### src/rtl/gsram_result_reader_pkg.sv
// Shared constants and types for the gSRAM result reader.
package gsram_result_reader_pkg;

   localparam int DATA_W = 16;
   localparam int ADDR_W = 4;

   typedef logic signed [DATA_W-1:0] q8_8_t;

   typedef enum logic [1:0] {
      S_IDLE,
      S_READ,
      S_DRAIN,
      S_DONE
   } rd_state_t;

endpackage

### src/rtl/gsram_result_reader_if.sv
// Result stream bundle: one Q8.8 word plus its row/col tag.
interface gsram_result_reader_if;
   import gsram_result_reader_pkg::*;

   logic [DATA_W-1:0] out_data;
   logic [ADDR_W-1:0] out_row;
   logic [ADDR_W-1:0] out_col;
   logic              out_last;
   logic              out_valid;
   logic              out_ready;

   modport master (
      output out_data, out_row, out_col, out_last, out_valid,
      input  out_ready
   );

   modport slave (
      input  out_data, out_row, out_col, out_last, out_valid,
      output out_ready
   );

endinterface

### src/rtl/gsram_result_reader_fifo2.sv
// Two-entry FIFO with occupancy count; push and pop may coincide.
module result_fifo2 #(
   parameter int W = 8
) (
   input  logic         clk,
   input  logic         reset,
   input  logic         push,
   input  logic [W-1:0] push_data,
   input  logic         pop,
   output logic [W-1:0] pop_data,
   output logic [1:0]   count
);

   logic [W-1:0] mem [2];
   logic         wr_ptr;
   logic         rd_ptr;

   assign pop_data = mem[rd_ptr];

   always_ff @(posedge clk) begin
      if (reset) begin
         mem[0] <= '0;
         mem[1] <= '0;
         wr_ptr <= 1'b0;
         rd_ptr <= 1'b0;
         count  <= 2'd0;
      end else begin
         if (push) begin
            mem[wr_ptr] <= push_data;
            wr_ptr      <= ~wr_ptr;
         end
         if (pop) begin
            rd_ptr <= ~rd_ptr;
         end
         count <= count + {1'b0, push} - {1'b0, pop};
      end
   end

endmodule

### src/rtl/gsram_result_reader.sv
// Row-major gSRAM drain onto a valid/ready stream.
// Optional per-row argmax: define GSRAM_ARGMAX_EN.
module gsram_result_reader
   import gsram_result_reader_pkg::*;
#(
   parameter int NUM_ROWS = 10,
   parameter int NUM_COLS = 10
) (
   input  logic                  clk,
   input  logic                  reset,
   input  logic                  start,
   output logic                  busy,
   output logic                  done,
   output logic [ADDR_W-1:0]     rd_row,
   output logic [ADDR_W-1:0]     rd_col,
   output logic                  rd_en,
   input  logic [DATA_W-1:0]     rdata,
   gsram_result_reader_if.master res,
   output logic                  amax_valid,
   output logic [ADDR_W-1:0]     amax_row,
   output logic [ADDR_W-1:0]     amax_idx
);

   localparam int EW = DATA_W + 2 * ADDR_W;
   localparam logic [ADDR_W-1:0] LAST_ROW = ADDR_W'(NUM_ROWS - 1);
   localparam logic [ADDR_W-1:0] LAST_COL = ADDR_W'(NUM_COLS - 1);

   rd_state_t         st;
   rd_state_t         st_nx;
   logic              inflight;
   logic [ADDR_W-1:0] tag_row;
   logic [ADDR_W-1:0] tag_col;
   logic              push;
   logic              pop;
   logic [1:0]        count;
   logic [EW-1:0]     head;
   logic [2:0]        used;
   logic              last_addr;

   assign push      = inflight;
   assign pop       = res.out_valid & res.out_ready;
   assign last_addr = (rd_row == LAST_ROW) && (rd_col == LAST_COL);

   // A word leaving this cycle frees its slot, so back-to-back reads keep flowing.
   assign used = {1'b0, count} - {2'b0, pop} + {2'b0, inflight};

   always_comb begin
      st_nx = st;
      rd_en = 1'b0;
      unique case (st)
         S_IDLE: begin
            if (start) st_nx = S_READ;
         end
         S_READ: begin
            rd_en = (used < 3'd2);
            if (rd_en && last_addr) st_nx = S_DRAIN;
         end
         S_DRAIN: begin
            if (pop && res.out_last) st_nx = S_DONE;
         end
         S_DONE: begin
            st_nx = S_IDLE;
         end
         default: st_nx = S_IDLE;
      endcase
   end

   assign busy = (st != S_IDLE);
   assign done = (st == S_DONE);

   always_ff @(posedge clk) begin
      if (reset) begin
         st       <= S_IDLE;
         rd_row   <= '0;
         rd_col   <= '0;
         inflight <= 1'b0;
         tag_row  <= '0;
         tag_col  <= '0;
      end else begin
         st       <= st_nx;
         inflight <= rd_en;
         if (rd_en) begin
            tag_row <= rd_row;
            tag_col <= rd_col;
            if (last_addr) begin
               rd_row <= '0;
               rd_col <= '0;
            end else if (rd_col == LAST_COL) begin
               rd_col <= '0;
               rd_row <= rd_row + 1'b1;
            end else begin
               rd_col <= rd_col + 1'b1;
            end
         end
      end
   end

   result_fifo2 #(
      .W(EW)
   ) u_fifo (
      .clk      (clk),
      .reset    (reset),
      .push     (push),
      .push_data({rdata, tag_row, tag_col}),
      .pop      (pop),
      .pop_data (head),
      .count    (count)
   );

   assign res.out_valid = (count != 2'd0);
   assign res.out_data  = head[EW-1 -: DATA_W];
   assign res.out_row   = head[2*ADDR_W-1 -: ADDR_W];
   assign res.out_col   = head[ADDR_W-1:0];
   assign res.out_last  = res.out_valid
                        && (res.out_row == LAST_ROW)
                        && (res.out_col == LAST_COL);

`ifdef GSRAM_ARGMAX_EN
   q8_8_t             pdata;
   q8_8_t             run_max;
   q8_8_t             max_nx;
   logic [ADDR_W-1:0] run_idx;
   logic [ADDR_W-1:0] idx_nx;

   assign pdata = rdata;

   // Strict compare so ties keep the lowest column.
   always_comb begin
      max_nx = run_max;
      idx_nx = run_idx;
      if (tag_col == '0) begin
         max_nx = pdata;
         idx_nx = '0;
      end else if (pdata > run_max) begin
         max_nx = pdata;
         idx_nx = tag_col;
      end
   end

   always_ff @(posedge clk) begin
      if (reset) begin
         run_max    <= '0;
         run_idx    <= '0;
         amax_valid <= 1'b0;
         amax_row   <= '0;
         amax_idx   <= '0;
      end else begin
         amax_valid <= push && (tag_col == LAST_COL);
         if (push) begin
            run_max <= max_nx;
            run_idx <= idx_nx;
            if (tag_col == LAST_COL) begin
               amax_row <= tag_row;
               amax_idx <= idx_nx;
            end
         end
      end
   end
`else
   assign amax_valid = 1'b0;
   assign amax_row   = '0;
   assign amax_idx   = '0;
`endif

endmodule

### src/flat_wrapper.sv
// flat-port wrapper written by rule: the top's interface ports become plain ports
module gsram_result_reader_flat import gsram_result_reader_pkg::*;
#(
   parameter int NUM_ROWS = 10,
   parameter int NUM_COLS = 10
)
  (clk, reset, start, busy, done, rd_row, rd_col, rd_en, rdata, amax_valid, amax_row, amax_idx, res_out_data, res_out_row, res_out_col, res_out_last, res_out_valid, res_out_ready);
  gsram_result_reader_if res_i ();
  input  logic clk;
  input  logic reset;
  input  logic start;
  output logic busy;
  output logic done;
  output logic [ADDR_W-1:0] rd_row;
  output logic [ADDR_W-1:0] rd_col;
  output logic rd_en;
  input  logic [DATA_W-1:0] rdata;
  output logic amax_valid;
  output logic [ADDR_W-1:0] amax_row;
  output logic [ADDR_W-1:0] amax_idx;
  output wire logic [$bits(res_i.out_data)-1:0] res_out_data;
  output wire logic [$bits(res_i.out_row)-1:0] res_out_row;
  output wire logic [$bits(res_i.out_col)-1:0] res_out_col;
  output wire logic [$bits(res_i.out_last)-1:0] res_out_last;
  output wire logic [$bits(res_i.out_valid)-1:0] res_out_valid;
  input wire logic [$bits(res_i.out_ready)-1:0] res_out_ready;
  assign res_out_data = res_i.out_data;
  assign res_out_row = res_i.out_row;
  assign res_out_col = res_i.out_col;
  assign res_out_last = res_i.out_last;
  assign res_out_valid = res_i.out_valid;
  assign res_i.out_ready = res_out_ready;
  gsram_result_reader #(.NUM_ROWS(NUM_ROWS), .NUM_COLS(NUM_COLS)) u_core (.clk(clk), .reset(reset), .start(start), .busy(busy), .done(done), .rd_row(rd_row), .rd_col(rd_col), .rd_en(rd_en), .rdata(rdata), .res(res_i), .amax_valid(amax_valid), .amax_row(amax_row), .amax_idx(amax_idx));
endmodule
### config.mk
export PLATFORM = asap7
export DESIGN_NAME = gsram_result_reader_flat
export DESIGN_NICKNAME = d
export VERILOG_FILES = /design/src/rtl/gsram_result_reader_pkg.sv /design/src/rtl/gsram_result_reader_if.sv /design/src/rtl/gsram_result_reader_fifo2.sv /design/src/rtl/gsram_result_reader.sv /design/src/flat_wrapper.sv
export SDC_FILE = /design/constraint.sdc
export NUM_CORES = 1
export LEC_CHECK = 0
export ABC_AREA = 1
export BUFFER_PORTS_ARGS = -buffer_cell BUFx2_ASAP7_75t_R
export CAP_MARGIN = 20
export CORE_ASPECT_RATIO = 1.25
export CORE_MARGIN = 3
export CORE_UTILIZATION = 57
export CORNER = WC
export DETAILED_ROUTE_END_ITERATION = 6
export MAX_ROUTING_LAYER = M5
export PLACE_DENSITY = 0.82
export SLEW_MARGIN = 20
export SYNTH_ARGS = -nofsm -noshare
export SYNTH_HDL_FRONTEND = slang
export SYNTH_HIERARCHICAL = 1
export SYNTH_MINIMUM_KEEP_SIZE = 0
export SYNTH_SLANG_ARGS = --single-unit
### constraint.sdc
# times in ps, capacitances in fF
create_clock -name clk -period 520 [get_ports clk]
set_clock_uncertainty 5 [all_clocks]
set_input_delay 52 -clock clk [delete_from_list [all_inputs] [get_ports clk]]
set_output_delay 52 -clock clk [all_outputs]
set_load 1 [all_outputs]
* Yosys cells after proc, flatten, opt, wreduce, memory -nomap -nowiden
Memory sizes are Yosys's and may differ from the RTL's. A register that Yosys moved wholly into a read port is not among the register bits.
Cells that the tools add are included.
** Word-level totals
- Output and inout port bits :: 46
- RAM bits :: 48
- Memories kept :: 1
- Latch bits :: 0
- Word-level logic and storage cells :: 61
- Memory bits (read-only) :: 0
- Flip-flop bits (word level) :: 23
- Input bits :: 20
** Memories
- u_core.u_fifo.mem :: words 2, width 24, rd ports 1, clocked after memory_dff 1, write ports 2, line gsram_result_reader_fifo2.sv:14 : logic [W-1:0] mem [2];
** Operators by class
- Shift-type cells :: 0
- Multipliers :: 0
- $add $sub $neg :: 6
- $lt $le $gt $ge :: 1
- Reduce and logical (&&, ||, !) cells :: 12
- Mux-type cells :: 19
- Bitwise gates (word level) :: 3
- Divide/modulo/power cells :: 0
- Equality and inequality tests :: 10
** Operators by type and width (number)
- $mux W24 :: 1
- $reduce_or A24 Y1 :: 1
- $eq A4 B4 Y1 const B :: 4
- $mux W4 :: 4
- $mux W1 :: 10
- $add A4 B1 Y4 const B :: 2
- $pmux W2 S4 :: 1
- $mux W2 :: 3
- $reduce_bool A2 Y1 :: 3
- $logic_and A1 B1 Y1 :: 5
- $eq A2 B2 Y1 const B :: 2
- $ne A2 B1 Y1 const B :: 2
- $add A3 B1 Y3 :: 1
- $lt A3 B2 Y1 const B :: 1
- $reduce_and A3 Y1 :: 1
- $sub A2 B1 Y3 :: 1
- $add A2 B1 Y2 :: 1
- $eq A2 B1 Y1 const B :: 1
- $logic_not A2 Y1 :: 1
- $ne A2 B2 Y1 const B :: 1
- $not A1 Y1 :: 2
- $reduce_and A2 Y1 :: 1
- $sub A2 B1 Y2 :: 1
- $and A1 B1 Y1 :: 1

* Logic depth before layout (Yosys ltp)
Gate-level depths: netlist of run 1.
- Depth in word-level cells :: 8
- Mapped depth :: 8
- Gate-level depth less buffers :: 8

* Cells and area by module
The synthesis of run 1 kept the hierarchy.
** By module, submodules not included
- result_fifo2 :: sequential area each 15.455 um2, cells an instance 235, instances 1, area each 32.397 um2
- gsram_result_reader :: sequential area each 5.540 um2, cells an instance 161, instances 1, area each 18.487 um2

* Worst setup path before layout of run 1
Ideal clock, no wire load.
- Path type :: flip-flop to flip-flop
- From :: reg u_core.u_fifo.count[1]
- To :: reg u_core.u_fifo.count[1]
- Clock period less this slack :: 405.4 ps
- Stages on the path, launching flop included :: 9
- Arrival time :: 370.9 ps
- Library setup time :: 29.5 ps
- Setup slack :: 114.6 ps
- Cell sequence :: DFFHQNx1 INVx1 NOR2x1 NOR2x1 INVx1 NAND2x1 AOI21x1 AND2x2 NOR2x1
** On the way
- Word-level cells in the longest chain between the ends :: 3
** RTL lines
- from (decl) :: line gsram_result_reader_fifo2.sv:11 : output logic [1:0] count
- from (signal assigned) :: line gsram_result_reader_fifo2.sv:35 : count <= count + {1'b0, push} - {1'b0, pop};
- $reduce_bool A2 Y1 :: line gsram_result_reader.sv:110 : assign res.out_valid = (count != 2'd0);
- $and A1 B1 Y1 :: line gsram_result_reader.sv:41 : assign pop = res.out_valid & res.out_ready;
- named net u_core.pop :: line gsram_result_reader.sv:34 : logic pop;
- $sub A2 B1 Y2 :: line gsram_result_reader_fifo2.sv:35
The timed path passes the listed nets, and every way through them passes these cells.
A chain may end at the register's enable or synchronous reset.

==> results by group, run 1 <==
Synthesis
  • XOR/XNOR Fraction of Synth Area: 1.261%
  • Post-synth ARST share: 0%
  • Post-synthesis sequential area ratio: approximately 41%
  • Flop and latch count out of synthesis: a little over 70
  • Post-Syn Area per Cell: roughly 0.13 sq um
  • Largest family of logic cells by synthesized area: compound AO/OA/AOI/OAI gates
  • Compound-cell area share of the yosys netlist: 24.81%
  • Yosys warnings: 34
  • Ys flop type: DFFHQNx1
  • Mapped Cells: between 300 and 400
  • Netlist cell types: 30
  • Synthesized cell area: 50.88 sq um
  • Adder-cell area share of the yosys netlist: 0%
  • Simple-gate area share of the yosys netlist: around a fifth

Route
  • M3 WL post-DR: 468 microns
  • M2 Routed Length: 393 microns
  • WL/cell: between 1.5 and 2 microns
  • Vias: approximately 3,400
  • Final ANT Viol Nets: 0
  • Wire length on M4: 97 microns
  • DR iter-0 viols: between 90 and 100
  • Final wirelength: ~1000 microns
  • # DRC: 0
  • TritonRoute pass-1 iters: 4
  • Via density: about 5.9

STA
  • Fmax: 2.067 GHz
  • Slew Viols, Final: 0
  • Final setup viols: 0
  • Total Neg Setup Slack: 0 ps
  • Worst Tran Pin Value: ~140 ps
  • Final Hold Fails: 0
  • Tmin final: slightly below 500 ps
  • Tcrit/Tclk final: approximately 93%
  • Rel. slew slack: a little under three fifths
  • RSZ-0062 raised after global routing: no

Status
  • Status: finished, final reports clean

Setup path
  • CP Capture Type: output pin
  • Slowest cell delay on critical path: around 110 ps
  • Kind of critical path: reg2out
  • Startpoint Class: flip-flop
  • Delay-heaviest family, CP: simple AND/OR/NAND/NOR gates
  • Critical Path, Cell by Cell: BUFx6f -> NOR2x1 -> AO21x1 -> AND2x2 -> AND3x1 -> AND2x4 -> BUFx2
  • Buf/Inv on CP: 2
  • WP data arrival: approximately 430 ps
  • Critical Path RT: 463 ps
  • Crit path max fanout: 11
  • Crit-path slowest cell: DFFHQNx2

Job
  • Max-Cap Viols: 0

Floorplan
  • Core area: around 86 sq um
  • Die Y: 16.56 microns
  • Initial core utilization: 58.87%
  • Die width: ~14 microns
  • Die area: roughly 240 sq um
  • Ports: 66
  • Row cnt: 38

Pwr
  • Leakage: between 700 and 800 nW
  • Flop pwr share: between 50% and 60%
  • Int Power: 0.0002015 W
  • Worst IR Drop VDD: 1.637 mV
  • Pwr per Cell Area: 4616 nW/um^2
  • Switching portion of total power: between 20 and 30%
  • Proportion of power drawn by the clock network: between 30% and 40%
  • Gate power share: 19.0%
  • P_sw: 0.00007733 W

Cells and area
  • Syn-to-layout area delta: 19.03%
  • Share of cells above drive strength 1: 39.04%
  • Final non-filler cell total: about 580
  • Inserted Diodes: 0
  • # nets final: just over 500
  • Fillers: 441

Placed design
  • GP Congestion: about 0.57
  • DPL Wire Length: a little over 700 microns
  • Buffers on Ports: 56
  • Placed Instances: 514

Worst hold path
  • Worst min-delay path category: in2reg

Clock network
  • CTS Sinks: 72
  • Worst-path clk slew: between 50 and 60 ps
  • Clock latency on the worst-skew pair: roughly 97 ps
  • H-tree depth: 3
  • TritonCTS clock tree: done
  • TritonCTS Buffers: 9
  • Worst-case clock buffer depth: 2
  • Root buf cell: BUFx2

GRT
  • GRT Overall Usage: 6.470%
  • Grt ovf: 0
  • First-pass GRT wire length: 1.562 mm
  • Number of global-route vias before repair: 3,246
  • Largest net degree at the start of global routing: 26
==> sequential cells by signal, indices dropped and copies added, names as in the netlist, named ones only <==
signal,count
u_core/tag_row,4
u_core/inflight,1
u_core/u_fifo/mem,48
u_core/u_fifo/count,2
u_core/rd_col,4
u_core/tag_col,4
u_core/u_fifo/wr_ptr,1
u_core/rd_row,4
u_core/st,2
u_core/u_fifo/rd_ptr,1
==> worst min-delay path: stages <==
cell    delay [ps]
BUFx2           23
BUFx2           26
BUFx2           28
AO22x2          29
==> per-stage QoR <==
stage	setup slack (ps)	utilization, %	power, W	instance area, sq um	hold slack [ps]
after detailed placement	90.64	63.90	0.0001941	55.23	85.75
after global routing	7.261	70.07	0.0002888	60.57	17.31
after floorplan	114.6	-	0.0001877	51.23	44.76
after CTS	11.30	68.56	0.0002781	59.25	0.2302
after global placement	100.5	63.90	0.0001936	55.23	85.44
final	36.19	70.07	0.0002796	60.57	28.59
==> synth_stat cells (3+ instances only) <==
cell	n	area share [%]
AND3x1	8	1.4
AND3x2	6	1.2
AO21x1	25	4.3
AO22x1	8	2.1
AO22x2	40	11
AOI21x1	16	3.7
BUFx2	14	2.0
BUFx3	6	1.0
BUFx6f	7	2.0
DFFHQNx1	72	41
INVx1	72	6.2
INVx2	5	0.57
INVx3	3	0.43
NAND2x1	34	5.8
NOR2x1	45	7.7
NOR3x1	4	1.3
OA21x2	4	0.80
OAI21x1	11	2.5
XOR2x2	3	0.95
==> routing by layer <==
layer	up-vias	GRT usage, %	share of wire [%]
M1	1448	-	-
M2	1771	10.20	39
M3	126	9.260	47
M4	45	2.903	9.7
M5	0	2.054	3.8
M6	0	-	0
M7	-	-	0
==> what timing repair did <==
| item | in CTS | in global routing |
|---|---|---|
| setup buffers | 2 | 3 |
| gates cloned | 0 | 0 |
| hold endpoints to repair | 35 | 22 |
| endpoints found under the setup margin | 10 | 1 |
| pin swaps | 0 | 1 |
| hold buffers | 28 | 15 |
| gates resized for setup | 0 | 0 |
==> layout by cell type (no fill, tap or decap), types with 4 or more instances in the layout <==
master,instances
NOR3x1,4
BUFx2,117
AND3x2,6
INVx2,5
TIELOx1,9
DFFHQNx1,71
AOI21x1,16
NOR2x1,45
OA21x2,4
AND3x1,8
OAI21x1,11
AO22x1,8
NAND2x1,34
AO21x1,25
AO22x2,40
INVx1,72
==> layout make-up <==
cell class | instances | area (sq um) | share of cell area, %
tie | 9 | 0.3937 | 0.6500
inverter | 81 | 3.762 | 6.211
clock buffer | 16 | 1.691 | 2.792
timing repair buffer | 110 | 8.238 | 13.60
sequential | 72 | 21.01 | 34.69
multi-input combinational | 214 | 23.26 | 38.40
tap | 76 | 2.216 | 3.659
==> kinds of logic after synthesis <==
logic type             Yosys count
AO/OA/AOI/OAI                  104
buffers and inverters          109
AND/OR/NAND/NOR                106
flip-flops                      72
XOR/XNOR                         4
other                            1
==> final timing paths <==
kind	cells past startpoint	slack (ps)	endpoint	startpoint
max reg2reg	8	83	u_core/u_fifo/count[1]	u_core/u_fifo/count[0]
max	7	36	res_out_last	flip-flop
min	4	29	u_core/u_fifo/mem[1][12]	rdata[4]
min reg2reg	1	83	flip-flop	u_core/u_fifo/rd_ptr
==> power by group through the flow <==
stage | combinational [W] | sequential [W] | clock (W)
after floorplan | 0.0000409 | 0.000147 | 0
after global placement | 0.0000442 | 0.000149 | 0
after detailed placement | 0.0000446 | 0.000150 | 0
after CTS | 0.0000512 | 0.000142 | 0.0000850
after global routing | 0.0000565 | 0.000142 | 0.0000900
final | 0.0000531 | 0.000142 | 0.0000847
No activity file was read; power rests on OpenSTA's default activity.
==> inputs of run 2 (changes only) <==
Settings changed: SETUP_SLACK_MARGIN from default to 40.0.
==> results by group, run 2 (synthesized netlist as in run 1, its figures left out) <==
Setup path
  • R2R setup slack: 94 ps (+11 ps)
  • Critical Path, Cell by Cell: BUFx6f -> NOR2x1 -> AO21x1 -> AND2x2 -> AND3x1 -> AND2x4 -> BUFx6f
  • Crit path max fanout: 6 (-5)
  • Most common cell on crit path: BUFx6f
  • Startpoint Class: flip-flop
  • Kind of critical path: reg2out
  • Slowest cell delay on critical path: 118 ps (+9 ps)
  • CP Capture Type: output pin
  • Crit-path slowest cell: DFFHQNx2
  • WP data arrival: 437 ps (+10 ps)
  • Critical Path RT: 463 ps (about the same)

Placed design
  • DPL Wire Length: 705.2 microns (unchanged)
  • Placed cell area: 55.23 sq um (unchanged)
  • GP Congestion: 0.5700 (unchanged)
  • Buffers on Ports: 56 (unchanged)

STA
  • Fmax: 2.024 GHz (-2.1%)
  • Worst Tran Pin Value: 141.1 ps (-2.212 ps)
  • Slew Viols, Final: 0 (unchanged)
  • Total Neg Setup Slack: 0 ps (unchanged)
  • Final Hold Fails: 0 (unchanged)
  • Final setup viols: 0 (unchanged)
  • Rel. slew slack: 55.92% (+0.69 points)
  • Tcrit/Tclk final: 95.00% (+2.0 points)
  • Tmin final: 494.0 ps (+10.21 ps)
  • RSZ-0062 raised after global routing: yes

GRT
  • M3 Use GR: 9.272% (+0.012 points)
  • Number of global-route vias before repair: 3,237 (-0.28%)
  • First-pass GRT wire length: 1.565 mm (+0.19%)
  • Largest net degree at the start of global routing: 26 (unchanged)
  • M2 track demand over resource: 10.23% (+0.029 points)
  • M4 Usage GRT: 2.903% (unchanged)
  • Grt ovf: 0 (unchanged)
  • Most Crowded Layer GR: M2
  • GRT Overall Usage: 6.481% (+0.011 points)

Cells and area
  • Final instance area: 60.86 sq um (+0.48%)
  • Share of cells above drive strength 1: 39.76% (+0.72 points)
  • Most frequent cells in the layout: BUFx2 (115), DFFHQNx1 (71), INVx1 (70)
  • Number of flip-flops in the largest register: 48 (unchanged)
  • Top reg by flops: u_core/u_fifo/mem
  • # nets final: 518 (+0.19%)
  • Leading cell type in the layout, fill and taps excluded: BUFx2
  • Syn-to-layout area delta: 19.60%
  • Inserted Diodes: 0 (unchanged)

Floorplan
  • Core area: 86.43 sq um (unchanged)
  • Die area: 239.3 sq um (unchanged)
  • Ports: 66 (unchanged)
  • Initial core utilization: 58.87% (unchanged)
  • Die width: 14.45 microns (unchanged)
  • Row cnt: 38 (unchanged)
  • Die Y: 16.56 microns (unchanged)

Pwr
  • Leakage: 776.2 nW (+1.5%)
  • Worst IR Drop VDD: 1.640 mV (+0.17%)
  • Pwr per Cell Area: 4609 nW/um^2 (-0.16%)

Clock network
  • H-tree depth: 3 (unchanged)
  • TritonCTS clock tree: done
  • CTS Sinks: 72 (unchanged)
  • Worst-path clk slew: 54 ps (+3 ps)
  • Worst-case clock buffer depth: 2 (unchanged)
  • TritonCTS Buffers: 9 (unchanged)
  • Root buf cell: BUFx2
  • Clock latency on the worst-skew pair: 97 ps (about the same)

Route
  • WL/cell: 1.758 microns (+1.7%)
  • TritonRoute pass-1 iters: 4 (unchanged)
  • DR iter-0 viols: 101 (+2.0%)
  • Vias: 3,437 (+1.4%)
  • Via density: 5.936 (+1.2%)
  • Final wirelength: 1.018 mm (+1.9%)
  • Final ANT Viol Nets: 0 (unchanged)
  • # DRC: 0 (unchanged)

Status
  • Status: finished, final reports clean

Job
  • Max-Cap Viols: 0 (unchanged)

Worst hold path
  • Worst min-delay path category: in2reg
==> run 2: cell count changes in the layout (fill, tap and decap cells not counted), sizes merged <==
| cell | before | now |
|---|---|---|
| BUF | 126 | 127 |
==> run 2: area by class of cell <==
| cell class | count | area [sq um] |
|---|---|---|
| clock buffers | 16 | 1.691 |
| well taps | 76 | 2.216 |
| fillers | 440 | 25.57 |
| flip-flops and latches | 72 | 21.01 |
| multi-input cells | 214 | 23.31 |
| tie cells | 9 | 0.3937 |
| inverters | 81 | 3.791 |
| repair buffers | 111 | 8.442 |
==> run 2: path summary, 6_finish.rpt <==
kind                              from                       end  cells after the start
hold / removal                rdata[5]  u_core/u_fifo/mem[0][13]                      4
hold reg to reg   u_core/u_fifo/rd_ptr                 flip-flop                      1
setup reg to reg       u_core/inflight          u_core/rd_col[0]                      7
setup / recovery             flip-flop              res_out_last                      7
==> run 2: where the power goes <==
part	internal [W]	switching, W	total [W]
clock	0.0000420	0.0000428	0.0000848
combinational	0.0000223	0.0000305	0.0000534
sequential	0.000137	0.00000453	0.000142
==> run 2: through the flow <==
| step | total power [W] | hold slack (ps) | worst slack, ps | utilization (%) | std cells |
|---|---|---|---|---|---|
| 3_5_place_dp | 0.0001941 | 85.75 | 90.64 | 63.90 | 514 |
| 2_1_floorplan | 0.0001877 | 44.76 | 114.6 | - | 404 |
| 5_1_grt | 0.0002896 | 17.31 | 4.258 | 70.41 | 579 |
| 4_1_cts | 0.0002784 | 0.2302 | 34.50 | 68.66 | 561 |
| 6_report | 0.0002805 | 28.46 | 25.98 | 70.41 | 579 |
| 3_3_place_gp | 0.0001936 | 85.44 | 100.5 | 63.90 | 514 |
==> run 2: repair_timing <==
action | in CTS | in global routing
setup buffers | 3 | 2
cloned | 0 | 1
resized for setup | 1 | 8
endpoints found under the setup margin | 16 | 11
pin swaps | 1 | 0
hold buffers | 28 | 15
endpoints found under the hold margin | 35 | 22
==> run 2: critical path, delay by kind of cell, from the launching register on <==
kind            cells  cell delay (ps)
buf+inv             2               70
simple gates        4              123
compound gates      1               28
flops               1              118
==> run 2: metal layers <==
layer | part of all wire (%) | wire length, microns
M7 | 0 | 0
M6 | 0 | 0
M5 | 3.7 | 38
M4 | 11 | 108
M3 | 48 | 484
M2 | 38 | 387
==> inputs of run 3 (changes only) <==
Settings changed: CORE_MARGIN 3 to default.
==> results by group, run 3 (synthesized netlist as in run 1, its figures left out) <==
Clock network
  • Worst-case clock buffer depth: 2 (unchanged)
  • TritonCTS Buffers: 9 (unchanged)
  • Clock latency on the worst-skew pair: 98 ps (about the same)
  • Worst-path clk slew: 57 ps (+3 ps)
  • H-tree depth: 3 (unchanged)
  • TritonCTS clock tree: done
  • Root buf cell: BUFx2
  • CTS Sinks: 72 (unchanged)

STA
  • Final setup viols: 0 (unchanged)
  • Final Hold Fails: 0 (unchanged)
  • Tcrit/Tclk final: 92.37% (-2.6 points)
  • Total Neg Setup Slack: 0 ps (unchanged)
  • Slew Viols, Final: 0 (unchanged)
  • Fmax: 2.082 GHz (+2.9%)
  • RSZ-0062 raised after global routing: yes
  • Worst Tran Pin Value: 146.3 ps (+5.247 ps)
  • Rel. slew slack: 54.28% (-1.6 points)
  • Tmin final: 480.3 ps (-13.70 ps)

Setup path
  • Crit-path slowest cell: DFFHQNx2
  • Slowest cell delay on critical path: 104 ps (-14 ps)
  • CP Capture Type: output pin
  • Delay-heaviest family, CP: flip-flops
  • Startpoint Class: flip-flop
  • Buf/Inv on CP: 3 (+1)
  • Kind of critical path: reg2out
  • Critical Path, Cell by Cell: BUFx3 -> NOR2x1 -> AO21x1 -> INVx1 -> AND4x1 -> AND2x4 -> BUFx2
  • Worst R2R Start: u_core/inflight
  • Crit path max fanout: 6 (unchanged)
  • RR Endpoint: u_core/rd_col[0]
  • WP data arrival: 423 ps (-14 ps)
  • Worst-case reg-to-reg path depth: 7 (unchanged)
  • R2R setup slack: 91 ps (-2 ps)
  • Critical Path RT: 463 ps (about the same)

Pwr
  • Flop pwr share: 52.6% (+1.9 points)
  • Proportion of power drawn by the clock network: 27.9% (-2.3 points)
  • P_sw: 0.00007745 W (-0.58%)
  • Switching portion of total power: 28.63% (+0.85 points)
  • Pwr per Cell Area: 4454 nW/um^2 (-3.4%)
  • Gate power share: 19.5% (+0.4 points)
  • Worst IR Drop VDD: 1.679 mV (+2.4%)
  • Int Power: 0.0001923 W (-4.7%)
  • Leakage: 768.3 nW (-1.0%)
  • Pwr Total: 0.0002705 W (-3.5%)

Cells and area
  • Top reg by flops: u_core/u_fifo/mem
  • Final non-filler cell total: 582 (+0.52%)
  • Most frequent cells in the layout: BUFx2 (119), DFFHQNx1 (71), INVx1 (70)
  • # nets final: 521 (+0.58%)
  • Register area: 21.01 sq um (unchanged)
  • Number of flip-flops in the largest register: 48 (unchanged)
  • Fillers: 459 (+4.3%)
  • Share of cells above drive strength 1: 40.12% (+0.36 points)
  • Multi-input gate area: 23.31 sq um (unchanged)
  • Inserted Diodes: 0 (unchanged)
  • Final Util: 70.28% (-0.13 points)
  • Syn-to-layout area delta: 19.37%
  • Leading cell type in the layout, fill and taps excluded: BUFx2

Placed design
  • GP Congestion: 0.5579 (-2.1%)
  • Buffers on Ports: 56 (unchanged)
  • Placed Instances: 513 (-0.19%)
  • DPL Wire Length: 602 microns (-15%)

Floorplan
  • Initial core utilization: 58.87% (unchanged)
  • Die Y: 12.56 microns (-24%)
  • Core area: 86.43 sq um (unchanged)
  • Die area: 131.3 sq um (-45%)
  • Die width: 10.45 microns (-28%)
  • Ports: 66 (unchanged)
  • Row cnt: 38 (unchanged)

Status
  • Status: finished, final reports clean

Worst hold path
  • Hold Path Depth: 4 (unchanged)
  • Hold Path Origin: res_out_ready
  • WHS Endpoint: u_core/st[0]
  • Worst min-delay path category: in2reg

GRT
  • Grt ovf: 0 (unchanged)
  • GRT Overall Usage: 10.88% (+4.4 points)
  • First-pass GRT wire length: 1.450 mm (-7.3%)
  • Largest net degree at the start of global routing: 27 (+3.8%)
  • Number of global-route vias before repair: 3,383 (+4.5%)

Route
  • WL/cell: 1.500 microns (-15%)
  • Via density: 5.876 (-1.0%)
  • TritonRoute pass-1 iters: 3 (-1)
  • DR iter-0 viols: 65 (-36%)
  • Final ANT Viol Nets: 0 (unchanged)
  • # DRC: 0 (unchanged)
  • Final wirelength: 873 microns (-14%)
  • Vias: 3,420 (-0.49%)

Job
  • Max-Cap Viols: 0 (unchanged)
run 3: metal layers:
| layer | part of all wire (%) | vias to the layer above | GRT usage, % | wire, microns |
|---|---|---|---|---|
| M1 | - | 1456 | - | - |
| M2 | 39 | 1803 | 17.58 | 341 |
| M3 | 52 | 120 | 17.43 | 453 |
| M4 | 5.7 | 41 | 2.628 | 50 |
| M5 | 3.1 | 0 | 3.027 | 27 |
| M6 | 0 | 0 | - | 0 |
| M7 | 0 | - | - | 0 |
run 3: timing repair:
action	CTS	global route
endpoints found under the setup margin	15	15
hold buffers	28	18
setup buffers	3	3
endpoints found under the hold margin	35	23
cloned	0	1
gates resized for setup	2	4
pin swaps	1	0
run 3: final cells by class:
cell class | count | share of cell area (%)
Clock buffer | 15 | 2.304
Clock inverter | 1 | 0.1200
Inverter | 81 | 6.241
Multi-Input combinational cell | 214 | 38.38
Sequential cell | 72 | 34.59
Tap cell | 76 | 3.649
Tie cell | 9 | 0.6481
Timing Repair Buffer | 114 | 14.07
run 3: power groups by stage:
stage / combinational (W) / sequential, W / clock [W]
after global routing: 0.0000559 / 0.000143 / 0.0000803
after detailed placement: 0.0000436 / 0.000150 / 0
final: 0.0000528 / 0.000142 / 0.0000756
after global placement: 0.0000432 / 0.000149 / 0
after CTS: 0.0000505 / 0.000142 / 0.0000764
after floorplan: 0.0000409 / 0.000147 / 0
run 3: stage by stage:
stage                     hold slack, ps  cell area, sq um  setup WS (ps)
after CTS                         0.1839             59.03          34.76
after global routing              0.4282             60.74          14.89
final                              7.444             60.74          39.67
after floorplan                    44.76             51.23          114.6
after global placement             85.51             55.16          79.92
after detailed placement           85.99             55.16          75.56
run 3: worst reg2reg max path, stage by stage, from the launching register on:
cell and delay, ps:
DFFHQNx1 117, INVx5 33, AOI21x1 22, OAI21x1 49
NOR2x2 36, BUFx2 63, NAND2x1 38, AND3x1 43
run 3: worst max path at each step:
stage,start,end,slack (ps),cells after the start
2_1_floorplan,u_core/u_fifo/count[1],u_core/u_fifo/count[1],115,8
3_3_place_gp,flip-flop,res_out_data[10],80,4
3_5_place_dp,flip-flop,res_out_data[8],76,4
4_1_cts,flip-flop,res_out_last,35,7
5_1_grt,flip-flop,res_out_last,15,7
6_report,flip-flop,res_out_last,40,7
